### src/rtl/conv_tile_seq_pkg.sv
// Shared accelerator package: tile sequencer state encoding, counter width
// and a saturating cycle-counter helper.
package conv_tile_seq_pkg;

  typedef enum logic [2:0] {
    IDLE,
    LOAD,
    PRE_COMP,
    COMPUTE,
    DRAIN,
    STORE,
    DONE
  } tile_state_t;

  // Width of the shared PRE_COMP / DRAIN delay counter; must cover DRAIN_W.
  localparam int CNT_W = 16;

  // Increment a 32-bit cycle count, sticking at all-ones instead of wrapping.
  function automatic logic [31:0] sat_inc32(input logic [31:0] v);
    return (v == 32'hFFFF_FFFF) ? v : v + 32'd1;
  endfunction

endpackage

### src/rtl/conv_tile_seq_done_latch.sv
// Sticky done-flag bank: clear loads a preset pattern at tile accept,
// then every pulse seen while enabled is OR-ed into the flags.
module sticky_done_latch
  import conv_tile_seq_pkg::*;
#(
  parameter int W = 1
) (
  input  logic         clk,
  input  logic         rst,
  input  logic         clr,
  input  logic [W-1:0] clr_val,
  input  logic         en,
  input  logic [W-1:0] pulse,
  output logic [W-1:0] flags
);

  // Flags accumulate pulses until the next accept reloads the preset.
  always_ff @(posedge clk) begin
    if (rst) begin
      flags <= '0;
    end else if (clr) begin
      flags <= clr_val;
    end else if (en) begin
      flags <= flags | pulse;
    end
  end

endmodule

### src/rtl/conv_tile_seq.sv
// Convolution tile sequencer: issues loads, waits for all of them, delays
// into the conv core, drains, issues the store and reports tile completion.
module conv_tile_seq
  import conv_tile_seq_pkg::*;
#(
  parameter int CW         = 16,
  parameter int NUM_LD     = 3,
  parameter int OUT_LD_IDX = 2,
  parameter int COMP_DELAY = 5,
  parameter int DRAIN_W    = 8
) (
  input  logic               clk,
  input  logic               rst,
  input  logic               tile_start,
  input  logic [CW-1:0]      tile_base_m,
  input  logic               zero_init_en,
  input  logic [DRAIN_W-1:0] drain_cycles,
  output logic [NUM_LD-1:0]  ld_start,
  input  logic [NUM_LD-1:0]  ld_done,
  output logic               compute_start,
  input  logic               compute_done,
  output logic               store_start,
  input  logic               st_fifo_done,
  input  logic               st_wmst_done,
  output logic               zero_init,
  output logic               tile_busy,
  output logic               tile_done,
  output logic               tile_reset,
  output logic [31:0]        cycle_count,
  output logic               err_start_busy
);

  // Last PRE_COMP count value; a zero delay still spends one PRE_COMP cycle.
  localparam logic [CNT_W-1:0] PRE_LAST = (COMP_DELAY > 0) ? CNT_W'(COMP_DELAY - 1) : '0;

  tile_state_t        state, next_state;
  logic               accept;
  logic               zi_now;
  logic [NUM_LD-1:0]  ld_preset;
  logic [NUM_LD-1:0]  ld_flags;
  logic [1:0]         st_flags;
  logic [CNT_W-1:0]   cnt;
  logic [DRAIN_W-1:0] drain_q;
  logic [31:0]        run_cnt;

  assign accept    = (state == IDLE) && tile_start;
  assign zi_now    = zero_init_en && (tile_base_m == '0);
  assign ld_preset = zi_now ? (NUM_LD'(1) << OUT_LD_IDX) : '0;
  assign tile_busy = (state != IDLE);

  sticky_done_latch #(.W(NUM_LD)) u_ld_flags (
    .clk     (clk),
    .rst     (rst),
    .clr     (accept),
    .clr_val (ld_preset),
    .en      (state == LOAD),
    .pulse   (ld_done),
    .flags   (ld_flags)
  );

  sticky_done_latch #(.W(2)) u_st_flags (
    .clk     (clk),
    .rst     (rst),
    .clr     (accept),
    .clr_val (2'b00),
    .en      (state == STORE),
    .pulse   ({st_wmst_done, st_fifo_done}),
    .flags   (st_flags)
  );

  // State register.
  always_ff @(posedge clk) begin
    if (rst) begin
      state <= IDLE;
    end else begin
      state <= next_state;
    end
  end

  // Next-state logic plus the single-cycle pulses tied to state exits.
  always_comb begin
    next_state    = state;
    compute_start = 1'b0;
    store_start   = 1'b0;
    tile_done     = 1'b0;
    case (state)
      IDLE:     if (tile_start) next_state = LOAD;
      LOAD:     if (&ld_flags) next_state = PRE_COMP;
      PRE_COMP: begin
        if (cnt >= PRE_LAST) begin
          compute_start = 1'b1;
          next_state    = COMPUTE;
        end
      end
      COMPUTE:  if (compute_done) next_state = DRAIN;
      DRAIN: begin
        if (cnt >= CNT_W'(drain_q)) begin
          store_start = 1'b1;
          next_state  = STORE;
        end
      end
      STORE:    if (&st_flags) next_state = DONE;
      DONE: begin
        tile_done  = 1'b1;
        next_state = IDLE;
      end
      default:  next_state = IDLE;
    endcase
  end

  // Per-tile sampled settings, delay counter, tile cycle count and status.
  always_ff @(posedge clk) begin
    if (rst) begin
      cnt            <= '0;
      drain_q        <= '0;
      zero_init      <= 1'b0;
      ld_start       <= '0;
      tile_reset     <= 1'b0;
      run_cnt        <= '0;
      cycle_count    <= '0;
      err_start_busy <= 1'b0;
    end else begin
      cnt        <= (next_state != state) ? '0 : cnt + 1'b1;
      ld_start   <= accept ? ~ld_preset : '0;
      tile_reset <= (state == DONE);
      if (accept) begin
        drain_q   <= drain_cycles;
        zero_init <= zi_now;
        run_cnt   <= 32'd1;
      end else if (state != IDLE) begin
        run_cnt <= sat_inc32(run_cnt);
      end
      if (state == DONE) begin
        cycle_count <= sat_inc32(run_cnt);
        zero_init   <= 1'b0;
      end
      if (tile_start && (state != IDLE)) begin
        err_start_busy <= 1'b1;
      end
    end
  end

endmodule

### config.mk
export PLATFORM = ihp-sg13g2
export DESIGN_NAME = conv_tile_seq
export DESIGN_NICKNAME = d
export VERILOG_FILES = /design/src/rtl/conv_tile_seq_pkg.sv /design/src/rtl/conv_tile_seq_done_latch.sv /design/src/rtl/conv_tile_seq.sv
export SDC_FILE = /design/constraint.sdc
export NUM_CORES = 1
export LEC_CHECK = 0
export ABC_AREA = 1
export BUFFER_PORTS_ARGS = -buffer_cell sg13g2_buf_4
export CAP_MARGIN = 20
export CORE_MARGIN = 30
export CORE_UTILIZATION = 30
export CTS_BUF_LIST = sg13g2_buf_4 sg13g2_buf_8
export DETAILED_ROUTE_END_ITERATION = 7
export HOLD_SLACK_MARGIN = 0.05
export PLACE_DENSITY = 0.49
export SKIP_CTS_REPAIR_TIMING = 1
export SYNTH_ARGS = -nofsm -noshare
export SYNTH_HDL_FRONTEND = slang
export SYNTH_SLANG_ARGS = --single-unit
export TNS_END_PERCENT = 100
### constraint.sdc
create_clock -name clk -period 4.4 [get_ports clk]
set_input_delay 0.88 -clock clk [delete_from_list [all_inputs] [get_ports clk]]
set_output_delay 0.88 -clock clk [all_outputs]
set_load 0.01 [all_outputs]
Yosys cells after proc, flatten, opt, wreduce, memory -nomap -nowiden
Index checks and enable logic that the tools add are counted.

Mux-type cells: 18. Reductions and logical operators: 14. Add/sub/neg operators: 2. Equality and inequality tests: 8. Order comparisons: 2. Bitwise logic cells: 4.

Operators with widths (count): adder 32 x 1 -> 32 bit (second input constant) (1); == test 32 bit (second input constant) (1); 2-to-1 mux 32 bit (1); 2-to-1 mux 3 bit (9); one-hot mux 3 bit (6 select lines) (1); adder 16 x 1 -> 16 bit (second input constant) (1); greater-or-equal comparator 16 x 3 -> 1 bit (second input constant) (1); greater-or-equal comparator 16 x 8 -> 1 bit (1); logical NOT 16 bit (1); == test 3 bit (second input constant) (3); OR reduction 2 bit (4); 2-to-1 mux 1 bit (7); == test 3 x 2 -> 1 bit (second input constant) (2); nonzero test 2 bit (2); == test 3 x 1 -> 1 bit (second input constant) (1); logical AND 1 bit (3); logical NOT 3 bit (1); != test 3 bit (1); inverter 3 bit (1); bitwise OR 3 bit (1); AND reduction 3 bit (1); nonzero test 3 bit (1); bitwise OR 2 bit (1); AND reduction 2 bit (1); inverter 1 bit (1).

Word-level logic and storage cells: 60. Output and inout port bits: 42. Bits of input ports: 34. Flip-flop bits (word level): 102.

Logic depth before layout (Yosys ltp)
Gate-level depths: netlist of run 1.

Depth in word-level cells: 5. Gate-level depth with buffers: 17. Depth with buffers taken out: 17.

Hierarchy
A second synthesis of run 1 with hierarchy kept.

Cell total of the unflattened synthesis: 598. Area, all modules: 9097.2 µm².

Modules (own cells, without submodules): conv_tile_seq (area an instance 8498.4 µm², instances 1, cells each 549, sequential area each 4702.9 µm²); sticky_done_latch at u_ld_flags (area an instance 357.4 µm², instances 1, cells each 29, sequential area each 147.0 µm²); sticky_done_latch at u_st_flags (area an instance 241.3 µm², instances 1, cells each 20, sequential area each 98.0 µm²).

Least setup slack after synthesis of run 1
Ideal clock, no wire load.

Kind: flip-flop to flip-flop. Start point: register run_cnt[0]. End point: register cycle_count[25]. Path slack: 2.023 ns. Path buffers: 3. Stages on the path, launching flop included: 18. Library setup time: 0.129 ns. Arrival: 2.248 ns. Cell sequence: dfrbpq_1 > nand2_2 > nor3_2 > nand4_1 > nor3_2 > nand4_1 > nor3_2 > nand4_1 > nor3_2 > nand4_1 > buf_4 > nor2_2 > nand3_1 > buf_4 > inv_8 > buf_16 > nor2_2 > o21ai_1.

Cells in the longest elaborated chain, start to end: 2. Elaborated cells between the ends (all ways): 3. Classes of those cells: add/sub (1); eq/ne (1); mux (1).

RTL lines: from (decl) (line conv_tile_seq.sv:44) `logic [31:0] run_cnt;`; from (signal assigned) (line conv_tile_seq.sv:131) `run_cnt <= sat_inc32(run_cnt);`; adder 32 x 1 -> 32 bit or == test 32 bit (tied branches) (line conv_tile_seq_pkg.sv:20) `return (v == 32'hFFFF_FFFF) ? v : v + 32'd1;`; 2-to-1 mux 32 bit (*) (line conv_tile_seq_pkg.sv:20); to (signal assigned) (line conv_tile_seq.sv:134) `cycle_count <= sat_inc32(run_cnt);`; to (decl) (line conv_tile_seq.sv:29) `output logic [31:0] cycle_count,`.

Every way passes the cells marked *; elsewhere a longest branch is shown, timed or not. A chain may end at the register's enable or synchronous reset.

Final worst setup path of run 1
Start point: register run_cnt[0]. End point: register cycle_count[10].

The elaborated chain is that of the path after synthesis.

==> impl_summary.txt, run 1 <==
----------------------------------------------------
[Place]
  Routability-driven placement congestion ratio ... 0.513
  Count of placed standard cells including taps ... 748
  Quantity of I/O buffers inserted on ports ... 75
  Total half-perimeter wirelength after legalization and detailed placement ... 14.0 mm

[Route]
  Total wirelength of the detailed-routed design ... 17.3 mm
  DRT iter0 DRCs ... 176
  Number of design rule violations left after detail routing ... 0
  Via Count ... 3,969
  WL/cell ... 22.3 um
  Metal4 WL ... 72 um
  DR WL Metal3 ... 7.51 mm
  Detailed-routing iteration count for the pre-antenna-repair pass ... 4
  Metal2 WL ... 9.76 mm
  Via density per instance ... 5.11
  Antenna-violating nets left ... 0

[STA]
  Fraction of the cycle the final worst path needs ... 73.1%
  Final-report hold violation count ... 0
  Unrepaired setup endpoints after global routing ... false
  Slew Limit Fails ... 0
  Final critical path time including I/O delays and setup ... 3220 ps
  Max-fanout violation count ... 1
  Clk_skew ... 7.33 ps
  Worst slew pin tran ... 344 ps
  Number of endpoints failing setup at the final stage ... 0
  Total Neg Setup Slack ... 0 ps
  Max frequency ... 311 MHz
  Normalized max-slew margin ... 86.3%

[Yosys]
  Primary FF master, synth ... sg13g2_dfrbpq_1
  Largest cells by area after synthesis ... sg13g2_dfrbpq_1 (55%), sg13g2_o21ai_1 (7.8%), sg13g2_nand2_1 (6.8%)
  Most area-hungry cell type in the Yosys netlist ... sg13g2_dfrbpq_1
  Synthesized area ... 9020 sq um
  Synth unique cells ... 27
  Cells after Synth ... 570
  Most numerous cell in the Yosys netlist ... sg13g2_dfrbpq_1
  Mean instance size in the synthesized netlist ... 15.8 sq um
  Synth cell count leaders ... sg13g2_dfrbpq_1 (101), sg13g2_nand2_1 (84), sg13g2_o21ai_1 (78), sg13g2_inv_1 (60), sg13g2_nor2_1 (52)
  Number of register bits inferred by synthesis ... 101
  Register area share after synthesis ... 54.8%
  Area share of the largest cell type after synthesis ... 54.8%
  Number of warnings issued by yosys ... 1

[Floorplan]
  Die ar. ... 54,500 sq um
  Placeable core region ... 29,400 sq um
  Rows ... 45
  Number of well taps ... 0
  Chip width ... 233 um
  Initial Util ... 30.7%
  Die height ... 233 um
  Number of top-level design ports ... 76

[Global routing]
  Total grt overflow ... 0
  Initial antenna violation count ... 0
  All-Layer GR Usage ... 4.49%
  Largest net degree at the start of global routing ... 17
  Global-route wire length before repair ... 27.7 mm
  Vias in the first global route ... 4,320

[Clock tree]
  Clk Latency, worst-skew pair ... 240 ps
  Max clock buf depth ... 2
  Root buffer cell ... sg13g2_buf_8
  Clock tree from TritonCTS ... done
  Clock Pin Slew Worst Setup and Hold Paths ... 30 ps
  Number of buffers created by CTS ... 17
  CTS H-tree lvls ... 4
  Number of clock sinks seen by CTS ... 101

[Run status]
  Outcome ... finished with violations
  Violations in the final reports ... fanout limit

[Worst setup path]
  Crit-path slowest cell ... sg13g2_nand4_1
  Worst path bufs/invs ... 2
  Stages on worst setup path ... 15
  Critical-path maximum fanout ... 8
  Worst reg2reg endpoint ... cycle_count[10]$_SDFFE_PP0P_
  Required @ worst endpoint ... 4500 ps
  Crit Path Category ... register to register
  Kind of start point of the critical path ... register
  Max incr delay on CP ... 310 ps
  Kind of end point of the critical path ... register
  Startpoint of the worst setup timing path ... run_cnt[0]$_SDFFE_PP0P_
  Source of the worst register-to-register timing path ... run_cnt[0]$_SDFFE_PP0P_
  Reg-to-reg setup timing slack ... 1180 ps
  Kind of cell adding the most delay to the critical path ... simple AND/OR/NAND/NOR gates
  CP Data Arrival Time ... 3320 ps
  Critical-path cell list ... nand2_2 -> nor3_2 -> nand4_1 -> nor3_2 -> nand4_1 -> nor3_2 -> nand4_1 -> nor3_2 -> nand4_1 -> nor2_2 -> nand3_1 -> inv_8 -> buf_1 -> nor2_2 -> o21ai_1
  Cell count of the worst reg-to-reg path ... 15

[Final layout]
  P&R area growth vs syn ... 24.5%
  Post-Layout Cell Count ... 776
  Number of nets in the layout ... 801
  Ant. Diodes ... 0
  Share of final-layout standard cells stronger than drive strength 1 ... 15.3%

[Hold path]
  Start point of the worst min-delay path ... err_start_busy$_SDFFE_PP0P_
  Endpoint with the worst hold slack ... err_start_busy$_SDFFE_PP0P_
  Worst hold path cell count ... 2
  Path class of the lowest-slack min-delay path ... register to register

[Power]
  Leak Pwr ... 1180 nW
  Power Density ... 172 nW/um^2
  Worst supply voltage drop on vdd ... 0.00222 V

[Job]
  Maximum Capacitance Violations ... 0

----------------------------------------------------
==> worst max-delay path by stage <==
stage,slack (ps),end
3_5_place_dp,1100,cycle_count[2]$_SDFFE_PP0P_
2_1_floorplan,2020,cycle_count[25]$_SDFFE_PP0P_
3_3_place_gp,1330,run_cnt[12]$_SDFFE_PP0P_
6_report,1180,cycle_count[10]$_SDFFE_PP0P_
5_1_grt,710,cycle_count[14]$_SDFFE_PP0P_
4_1_cts,1090,cycle_count[2]$_SDFFE_PP0P_
==> registers in the layout (all words and copies together), names as in the netlist <==
name	flops
cycle_count	32
run_cnt	32
cnt	16
drain_q	8
state	3
u_ld_flags.flags	3
ld_start	2
u_st_flags.flags	2
err_start_busy	1
tile_reset	1
zero_init	1
==> per-layer routing <==
| metal | GRT usage, % | part of all wire [%] | vias to the layer above |
|---|---|---|---|
| Metal4 | 0 | 0.42 | 0 |
| Metal1 | - | - | 2238 |
| Metal5 | 0 | 0 | - |
| Metal3 | 7.26 | 43 | 22 |
| Metal2 | 11.1 | 56 | 1709 |
==> cells by family (layout without fill, tap and decap cells) <==
logic type      count (synthesis)  after routing  synth area share [%]
other cells                     1            101                0.0805
flops                         101            101                  54.8
xor+xnor                       21             21                  3.38
simple gates                  236            236                  22.2
compound gates                124            124                  12.5
buf+inv                        87            193                  6.92
==> placed cells by master, fill, tap and decap left out, drive strengths merged, types with 4 or more instances in the layout <==
master	netlist	final
buf	26	121
dfrbpq	101	101
tiehi	1	101
nand2	85	85
o21ai	78	78
nor2	73	73
inv	61	72
a21oi	42	42
nor3	24	24
nor2b	15	15
nand3	13	13
xor2	12	12
xnor2	9	9
nand4	6	6
nand2b	6	6
and2	5	5
a22oi	4	4
==> worst register-to-register path: cells and delay by family, from the launching register on <==
| kind | cells | stage delay [ps] |
|---|---|---|
| flops | 1 | 230 |
| simple gates | 12 | 2460 |
| buf+inv | 2 | 300 |
| compound gates | 1 | 90 |
==> where the power goes <==
part           switching, mW  internal (mW)
combinational         0.0663         0.0461
clock                  0.236          0.289
sequential            0.0149           1.28
total                  0.317           1.61
==> metrics by stage <==
stage	hold WS (ps)	area [sq um]	setup slack, ps	total power [mW]	util, %
after floorplan	259	9750	2020	1.37	-
after global placement	276	10800	1330	1.42	36.6
after detailed placement	276	10800	1100	1.42	36.6
after CTS	285	11200	1090	1.95	38.2
after global routing	306	11200	711	2.00	38.2
final	285	11200	1180	1.93	38.2
==> area by class of cell <==
| class | count | area [sq um] |
|---|---|---|
| Fill cell | 1919 | 18200 |
| Sequential cell | 101 | 4950 |
| Multi-Input combinational cell | 381 | 3440 |
| Timing Repair Buffer | 104 | 1300 |
| Tie cell | 101 | 733 |
| Clock buffer | 17 | 401 |
| Inverter | 61 | 345 |
| Clock inverter | 11 | 59.9 |
Note: power is estimated with default switching activity, not from simulation.
==> run 2: changes to the inputs <==
--- a/config.mk
+++ b/config.mk
@@ -13,7 +13,7 @@
 export CTS_BUF_LIST = sg13g2_buf_4 sg13g2_buf_8
 export DETAILED_ROUTE_END_ITERATION = 7
 export HOLD_SLACK_MARGIN = 0.05
-export PLACE_DENSITY = 0.49
+export PLACE_DENSITY = 0.5
 export SKIP_CTS_REPAIR_TIMING = 1
 export SYNTH_ARGS = -nofsm -noshare
 export SYNTH_HDL_FRONTEND = slang
==> constraint.sdc (replaced) <==
create_clock -name clk -period 2.6 [get_ports clk]
set_input_delay 0.52 -clock clk [delete_from_list [all_inputs] [get_ports clk]]
set_output_delay 0.52 -clock clk [all_outputs]
set_load 0.01 [all_outputs]
==> impl_summary.txt, run 2 (synthesis gave the netlist of run 1 again) <==
----------------------------------------------------
[Final layout]
  Leading cell types in the layout, fill and taps excluded ... sg13g2_tiehi (101), sg13g2_dfrbpq_1 (100), sg13g2_nand2_1 (84)
  Ant. Diodes ... 0 (unchanged)
  Biggest regs ... cycle_count (32), run_cnt (32), cnt (16)
  Share of final-layout standard cells stronger than drive strength 1 ... 15.9% (+0.61 points)
  Multi-input logic area ... 3450 sq um (+0.32%)
  Post-route standard cell area excluding fillers ... 11,400 sq um (+1.2%)
  Number of inserted filler cells in the final layout ... 1,915 (-0.21%)
  Most frequent standard cell in the layout excluding fill and tap cells ... sg13g2_tiehi
  Number of nets in the layout ... 815 (+1.7%)
  Reg area ... 4950 sq um (about the same)
  P&R area growth vs syn ... 26.0%

[Power]
  Sequential fraction of design power ... 67.0% (about the same)
  Power Density ... 287 nW/um^2 (+67%)
  Internal power ... 2.73 mW (+69%)
  Power dissipated by switching net loads ... 0.534 mW (+68%)
  Comb pwr share ... 5.8% (about the same)
  Worst supply voltage drop on vdd ... 0.00374 V (+69%)
  Leak Pwr ... 1170 nW (-0.69%)
  Switching part of the total power ... 16.4% (-0.068 points)
  Clock power share ... 27.2% (about the same)

[Floorplan]
  Die height ... 233 um (unchanged)
  Number of top-level design ports ... 76 (unchanged)
  Rows ... 45 (unchanged)
  Initial Util ... 30.7% (unchanged)
  Placeable core region ... 29,400 sq um (unchanged)
  Chip width ... 233 um (unchanged)
  Number of well taps ... 0 (unchanged)
  Die ar. ... 54,500 sq um (unchanged)

[STA]
  Clk_skew ... 4.36 ps (-2.98 ps)
  Final critical path time including I/O delays and setup ... 2350 ps (-868 ps)
  Unrepaired setup endpoints after global routing ... false
  Total Neg Setup Slack ... 0 ps (unchanged)
  Final-report hold violation count ... 0 (unchanged)
  Max frequency ... 426 MHz (+37%)
  Max-fanout violation count ... 1 (unchanged)
  Fraction of the cycle the final worst path needs ... 90.4% (+17 points)
  Slew Limit Fails ... 0 (unchanged)
  Number of endpoints failing setup at the final stage ... 0 (unchanged)
  Worst slew pin tran ... 302 ps (-42.3 ps)
  Normalized max-slew margin ... 88.0% (+1.7 points)

[Global routing]
  Vias in the first global route ... 4,220 (-2.3%)
  Global-route wire length before repair ... 27.2 mm (-1.8%)
  Total grt overflow ... 0 (unchanged)
  All-Layer GR Usage ... 4.39% (-0.10 points)
  Largest net degree at the start of global routing ... 17 (unchanged)
  Initial antenna violation count ... 0 (unchanged)

[Clock tree]
  Clock tree from TritonCTS ... done
  Clk Latency, worst-skew pair ... 230 ps (about the same)
  Clock Pin Slew Worst Setup and Hold Paths ... 30 ps (about the same)
  Max clock buf depth ... 2 (unchanged)
  Number of clock sinks seen by CTS ... 101 (unchanged)
  CTS H-tree lvls ... 4 (unchanged)
  Root buffer cell ... sg13g2_buf_8
  Number of buffers created by CTS ... 17 (unchanged)

[Route]
  Detailed-routing iteration count for the pre-antenna-repair pass ... 4 (unchanged)
  Via Count ... 3,993 (+0.60%)
  Via density per instance ... 5.05 (-1.2%)
  Total wirelength of the detailed-routed design ... 17.4 mm (+0.29%)
  WL/cell ... 22.0 um (-1.5%)
  DRT iter0 DRCs ... 122 (-31%)
  Antenna-violating nets left ... 0 (unchanged)
  Number of design rule violations left after detail routing ... 0 (unchanged)

[Place]
  Quantity of I/O buffers inserted on ports ... 75 (unchanged)
  Routability-driven placement congestion ratio ... 0.511 (-0.27%)
  Total half-perimeter wirelength after legalization and detailed placement ... 14.1 mm (+0.60%)
  Cell area reported after detailed placement ... 10,800 sq um (+0.57%)

[Worst setup path]
  Kind of cell adding the most delay to the critical path ... simple AND/OR/NAND/NOR gates
  Crit-path slowest cell ... sg13g2_dfrbpq_1
  Required @ worst endpoint ... 2700 ps (-1800 ps)
  Critical-path maximum fanout ... 8 (unchanged)
  Kind of end point of the critical path ... register
  Reg-to-reg setup timing slack ... 250 ps (-930 ps)
  Kind of start point of the critical path ... register
  Crit Path Category ... register to register
  Critical-path cell list ... nand2_2 -> nor3_2 -> nand4_1 -> nor3_2 -> nand4_1 -> nor3_2 -> nand4_1 -> nor3_2 -> nand4_1 -> nor2_2 -> nand3_1 -> buf_4 -> inv_8 -> buf_4 -> nor2_2 -> o21ai_1
  Worst reg2reg endpoint ... cycle_count[9]$_SDFFE_PP0P_
  Cell count of the worst reg-to-reg path ... 16 (+1)
  Max incr delay on CP ... 210 ps (-100 ps)
  Source of the worst register-to-register timing path ... run_cnt[1]$_SDFFE_PP0P_
  Worst path bufs/invs ... 3 (+1)
  CP Data Arrival Time ... 2450 ps (-870 ps)

[Hold path]
  Path class of the lowest-slack min-delay path ... register to register
  Start point of the worst min-delay path ... u_ld_flags.flags[1]$_SDFFE_PP0P_
  Endpoint with the worst hold slack ... u_ld_flags.flags[1]$_SDFFE_PP0P_
  Worst hold path cell count ... 2 (unchanged)

[Run status]
  Violations in the final reports ... fanout limit
  Outcome ... finished with violations

[Job]
  Maximum Capacitance Violations ... 0 (unchanged)

----------------------------------------------------
## run 2: cell count changes in the layout (fill, tap and decap cells not counted), sizes merged
cell  before  now
buf      121  135
## run 2: through the flow
step	util (%)	worst slack (ps)	total power, mW	cells	hold slack (ps)
final	38.7	250	3.26	790	281
after global placement	36.8	233	2.40	756	275
after floorplan	-	223	2.32	670	259
after global routing	38.7	16.1	3.38	790	306
after detailed placement	36.8	141	2.40	756	274
after CTS	38.4	121	3.29	784	284
## run 2: how the worst max path moves through the flow
stage | slack [ps] | cells past startpoint | to | startpoint
after global routing | 20 | 16 | cycle_count[2]$_SDFFE_PP0P_ | run_cnt[0]$_SDFFE_PP0P_
after CTS | 120 | 15 | cycle_count[26]$_SDFFE_PP0P_ | run_cnt[0]$_SDFFE_PP0P_
final | 250 | 16 | cycle_count[9]$_SDFFE_PP0P_ | run_cnt[1]$_SDFFE_PP0P_
after floorplan | 220 | 17 | cycle_count[25]$_SDFFE_PP0P_ | run_cnt[0]$_SDFFE_PP0P_
after detailed placement | 140 | 15 | cycle_count[19]$_SDFFE_PP0P_ | run_cnt[0]$_SDFFE_PP0P_
after global placement | 230 | 15 | cycle_count[0]$_SDFFE_PP0P_ | run_cnt[0]$_SDFFE_PP0P_
## run 2: power by group through the flow
stage          Combinational [mW]  Sequential (mW)  Clock (mW)
2_1_floorplan               0.121             2.20           0
3_3_place_gp                0.189             2.21           0
3_5_place_dp                0.191             2.21           0
4_1_cts                     0.192             2.19       0.916
5_1_grt                     0.217             2.19       0.974
6_report                    0.191             2.19       0.888
## run 2: area by class of cell
type	instances	share of cell area [%]
Clock buffer	17	3.53
Clock inverter	11	0.527
Inverter	61	3.03
Multi-Input combinational cell	381	30.4
Sequential cell	101	43.6
Tie cell	101	6.45
Timing Repair Buffer	118	12.5
## run 2: worst min-delay path, stage by stage (launching register included)
cell	delay, ps
sg13g2_dfrbpq_1	180
sg13g2_a21oi_1	40
sg13g2_nor2_1	30
## run 2: metal layers
metal | GRT usage, % | routed length, um
Metal4 | 0.112 | 174
Metal5 | 0 | 0
Metal2 | 10.5 | 9620
Metal3 | 7.30 | 7600
==> run 3: changes to the inputs <==
--- a/config.mk
+++ b/config.mk
@@ -7,13 +7,13 @@
 export LEC_CHECK = 0
 export ABC_AREA = 1
 export BUFFER_PORTS_ARGS = -buffer_cell sg13g2_buf_4
-export CAP_MARGIN = 20
+export CAP_MARGIN = 10
 export CORE_MARGIN = 30
 export CORE_UTILIZATION = 30
 export CTS_BUF_LIST = sg13g2_buf_4 sg13g2_buf_8
 export DETAILED_ROUTE_END_ITERATION = 7
 export HOLD_SLACK_MARGIN = 0.05
-export PLACE_DENSITY = 0.5
+export PLACE_DENSITY = 0.49
 export SKIP_CTS_REPAIR_TIMING = 1
 export SYNTH_ARGS = -nofsm -noshare
 export SYNTH_HDL_FRONTEND = slang
==> constraint.sdc (replaced) <==
create_clock -name clk -period 2.54 [get_ports clk]
set_input_delay 0.508 -clock clk [delete_from_list [all_inputs] [get_ports clk]]
set_output_delay 0.508 -clock clk [all_outputs]
set_load 0.01 [all_outputs]
==> impl_summary.txt, run 3 (synthesis gave the netlist of run 1 again) <==
----------------------------------------------------
[Route]
  Antenna-violating nets left ... 0 (unchanged)
  WL/cell ... 22.3 um (+1.3%)
  Detailed-routing iteration count for the pre-antenna-repair pass ... 4 (unchanged)
  Total wirelength of the detailed-routed design ... 17.7 mm (+1.6%)
  Number of design rule violations left after detail routing ... 0 (unchanged)
  DRT iter0 DRCs ... 136 (+11%)
  Via Count ... 3,973 (-0.50%)
  Via density per instance ... 5.01 (-0.88%)

[STA]
  Hold slack final ... 280 ps (-1.38 ps)
  Normalized max-slew margin ... 85.2% (-2.7 points)
  Number of endpoints failing setup at the final stage ... 0 (unchanged)
  Clk_skew ... 4.37 ps (+0.0101 ps)
  Worst slew pin tran ... 370 ps (+68.9 ps)
  Max-fanout violation count ... 1 (unchanged)
  Max frequency ... 423 MHz (-0.72%)
  Slew Limit Fails ... 0 (unchanged)
  Fraction of the cycle the final worst path needs ... 93.2% (+2.8 points)
  Final-report hold violation count ... 0 (unchanged)
  Final critical path time including I/O delays and setup ... 2370 ps (+16.9 ps)

[Hold path]
  Start point of the worst min-delay path ... cnt[0]$_SDFF_PP0_
  Path class of the lowest-slack min-delay path ... register to register

[Run status]
  Violations in the final reports ... fanout limit
  Outcome ... finished with violations

[Worst setup path]
  CP Data Arrival Time ... 2470 ps (+20 ps)
  Critical-path maximum fanout ... 8 (unchanged)
  Kind of end point of the critical path ... register
  Crit Path Category ... register to register
  Kind of start point of the critical path ... register
  Startpoint of the worst setup timing path ... run_cnt[0]$_SDFFE_PP0P_
  Source of the worst register-to-register timing path ... run_cnt[0]$_SDFFE_PP0P_
  Required @ worst endpoint ... 2640 ps (-60 ps)

[Clock tree]
  Clock Pin Slew Worst Setup and Hold Paths ... 30 ps (about the same)
  Root buffer cell ... sg13g2_buf_8
  CTS H-tree lvls ... 4 (unchanged)
  Clock tree from TritonCTS ... done
  Number of clock sinks seen by CTS ... 101 (unchanged)
  Number of buffers created by CTS ... 17 (unchanged)
  Max clock buf depth ... 2 (unchanged)
  Clk Latency, worst-skew pair ... 240 ps (about the same)

[Job]
  Maximum Capacitance Violations ... 0 (unchanged)

[Place]
  Total half-perimeter wirelength after legalization and detailed placement ... 14.3 mm (+1.2%)
  Routability-driven placement congestion ratio ... 0.511 (about the same)
  Count of placed standard cells including taps ... 753 (-0.40%)
  Quantity of I/O buffers inserted on ports ... 75 (unchanged)

[Power]
  Worst supply voltage drop on vdd ... 0.00727 V (+95%)
  Internal power ... 2.79 mW (+2.4%)
  Comb pwr share ... 5.9% (about the same)
  Sequential fraction of design power ... 67.0% (about the same)
  Clock power share ... 27.1% (about the same)
  Leak Pwr ... 1170 nW (about the same)
  Power Density ... 292 nW/um^2 (+1.8%)
  Switching part of the total power ... 16.3% (-0.10 points)
  Power dissipated by switching net loads ... 0.543 mW (+1.6%)

[Final layout]
  P&R area growth vs syn ... 26.5%
  Leading cell types in the layout, fill and taps excluded ... sg13g2_tiehi (101), sg13g2_dfrbpq_1 (99), sg13g2_nand2_1 (84)
  Number of nets in the layout ... 818 (+0.37%)
  Ant. Diodes ... 0 (unchanged)
  Reg area ... 4950 sq um (about the same)
  Biggest regs ... cycle_count (32), run_cnt (32), cnt (16)
  Share of final-layout standard cells stronger than drive strength 1 ... 16.1% (+0.19 points)
  Number of inserted filler cells in the final layout ... 1,903 (-0.63%)
  Multi-input logic area ... 3450 sq um (-0.11%)
  Post-Layout Cell Count ... 793 (+0.38%)
  Most frequent standard cell in the layout excluding fill and tap cells ... sg13g2_tiehi

[Global routing]
  Global-route wire length before repair ... 27.3 mm (+0.24%)
  Vias in the first global route ... 4,170 (-1.2%)
  Total grt overflow ... 0 (unchanged)
  Initial antenna violation count ... 0 (unchanged)
  Largest net degree at the start of global routing ... 17 (unchanged)
  All-Layer GR Usage ... 4.40% (+0.0053 points)

[Floorplan]
  Rows ... 45 (unchanged)
  Die height ... 233 um (unchanged)
  Number of well taps ... 0 (unchanged)
  Placeable core region ... 29,400 sq um (unchanged)
  Chip width ... 233 um (unchanged)
  Number of top-level design ports ... 76 (unchanged)
  Initial Util ... 30.7% (unchanged)
  Die ar. ... 54,500 sq um (unchanged)

----------------------------------------------------
## run 3: final cells by class
| type | instances | share of cell area [%] |
|---|---|---|
| multi-input combinational | 381 | 30.2 |
| clock inverter | 11 | 0.525 |
| inverter | 61 | 3.02 |
| timing repair buffer | 121 | 12.9 |
| sequential | 101 | 43.4 |
| tie | 101 | 6.42 |
| clock buffer | 17 | 3.51 |
## run 3: worst max-delay path, stage by stage (launching register included)
cell and delay (ps):
sg13g2_dfrbpq_2 210, sg13g2_nand2_2 90, sg13g2_nor3_2 90, sg13g2_nand4_1 160, sg13g2_nor3_2 160, sg13g2_nand4_1 180
sg13g2_nor3_2 170, sg13g2_nand4_1 160, sg13g2_buf_2 120, sg13g2_nor3_2 110, sg13g2_nand4_1 190, sg13g2_nor2_2 110
sg13g2_nand3_1 100, sg13g2_buf_4 110, sg13g2_buf_4 100, sg13g2_nand2b_1 60, sg13g2_nand2_1 60, sg13g2_o21ai_1 40
## run 3: path summary, 6_finish.rpt
| path | endpoint | slack (ps) | depth (start not counted) |
|---|---|---|---|
| hold reg to reg | cnt[0]$_SDFF_PP0_ | 280 | 1 |
| hold / removal | cnt[0]$_SDFF_PP0_ | 280 | 1 |
| setup reg to reg | cycle_count[19]$_SDFFE_PP0P_ | 170 | 17 |
| setup / recovery | cycle_count[19]$_SDFFE_PP0P_ | 170 | 17 |
## run 3: metrics by stage
step / util [%] / power (mW) / setup WS, ps / TNS (ps) / cell area (sq um)
2_1_floorplan: - / 2.38 / 163 / 0 / 9750
3_3_place_gp: 36.8 / 2.45 / 34.1 / 0 / 10800
3_5_place_dp: 36.8 / 2.46 / -93.3 / -2590 / 10800
4_1_cts: 38.3 / 3.37 / -106 / -3010 / 11300
5_1_grt: 38.8 / 3.46 / -85.8 / -2080 / 11400
6_report: 38.8 / 3.34 / 174 / 0 / 11400
## run 3: routing by layer
layer	routed length, um	GRT usage [%]
Metal5	0	0
Metal2	9730	10.6
Metal3	7680	7.28
Metal4	276	0.0639
## run 3: power groups by stage
stage	clock [mW]	sequential [mW]	combinational (mW)
2_1_floorplan	0	2.25	0.124
3_3_place_gp	0	2.26	0.194
3_5_place_dp	0	2.26	0.196
4_1_cts	0.938	2.24	0.197
5_1_grt	1.00	2.24	0.222
6_report	0.904	2.24	0.196
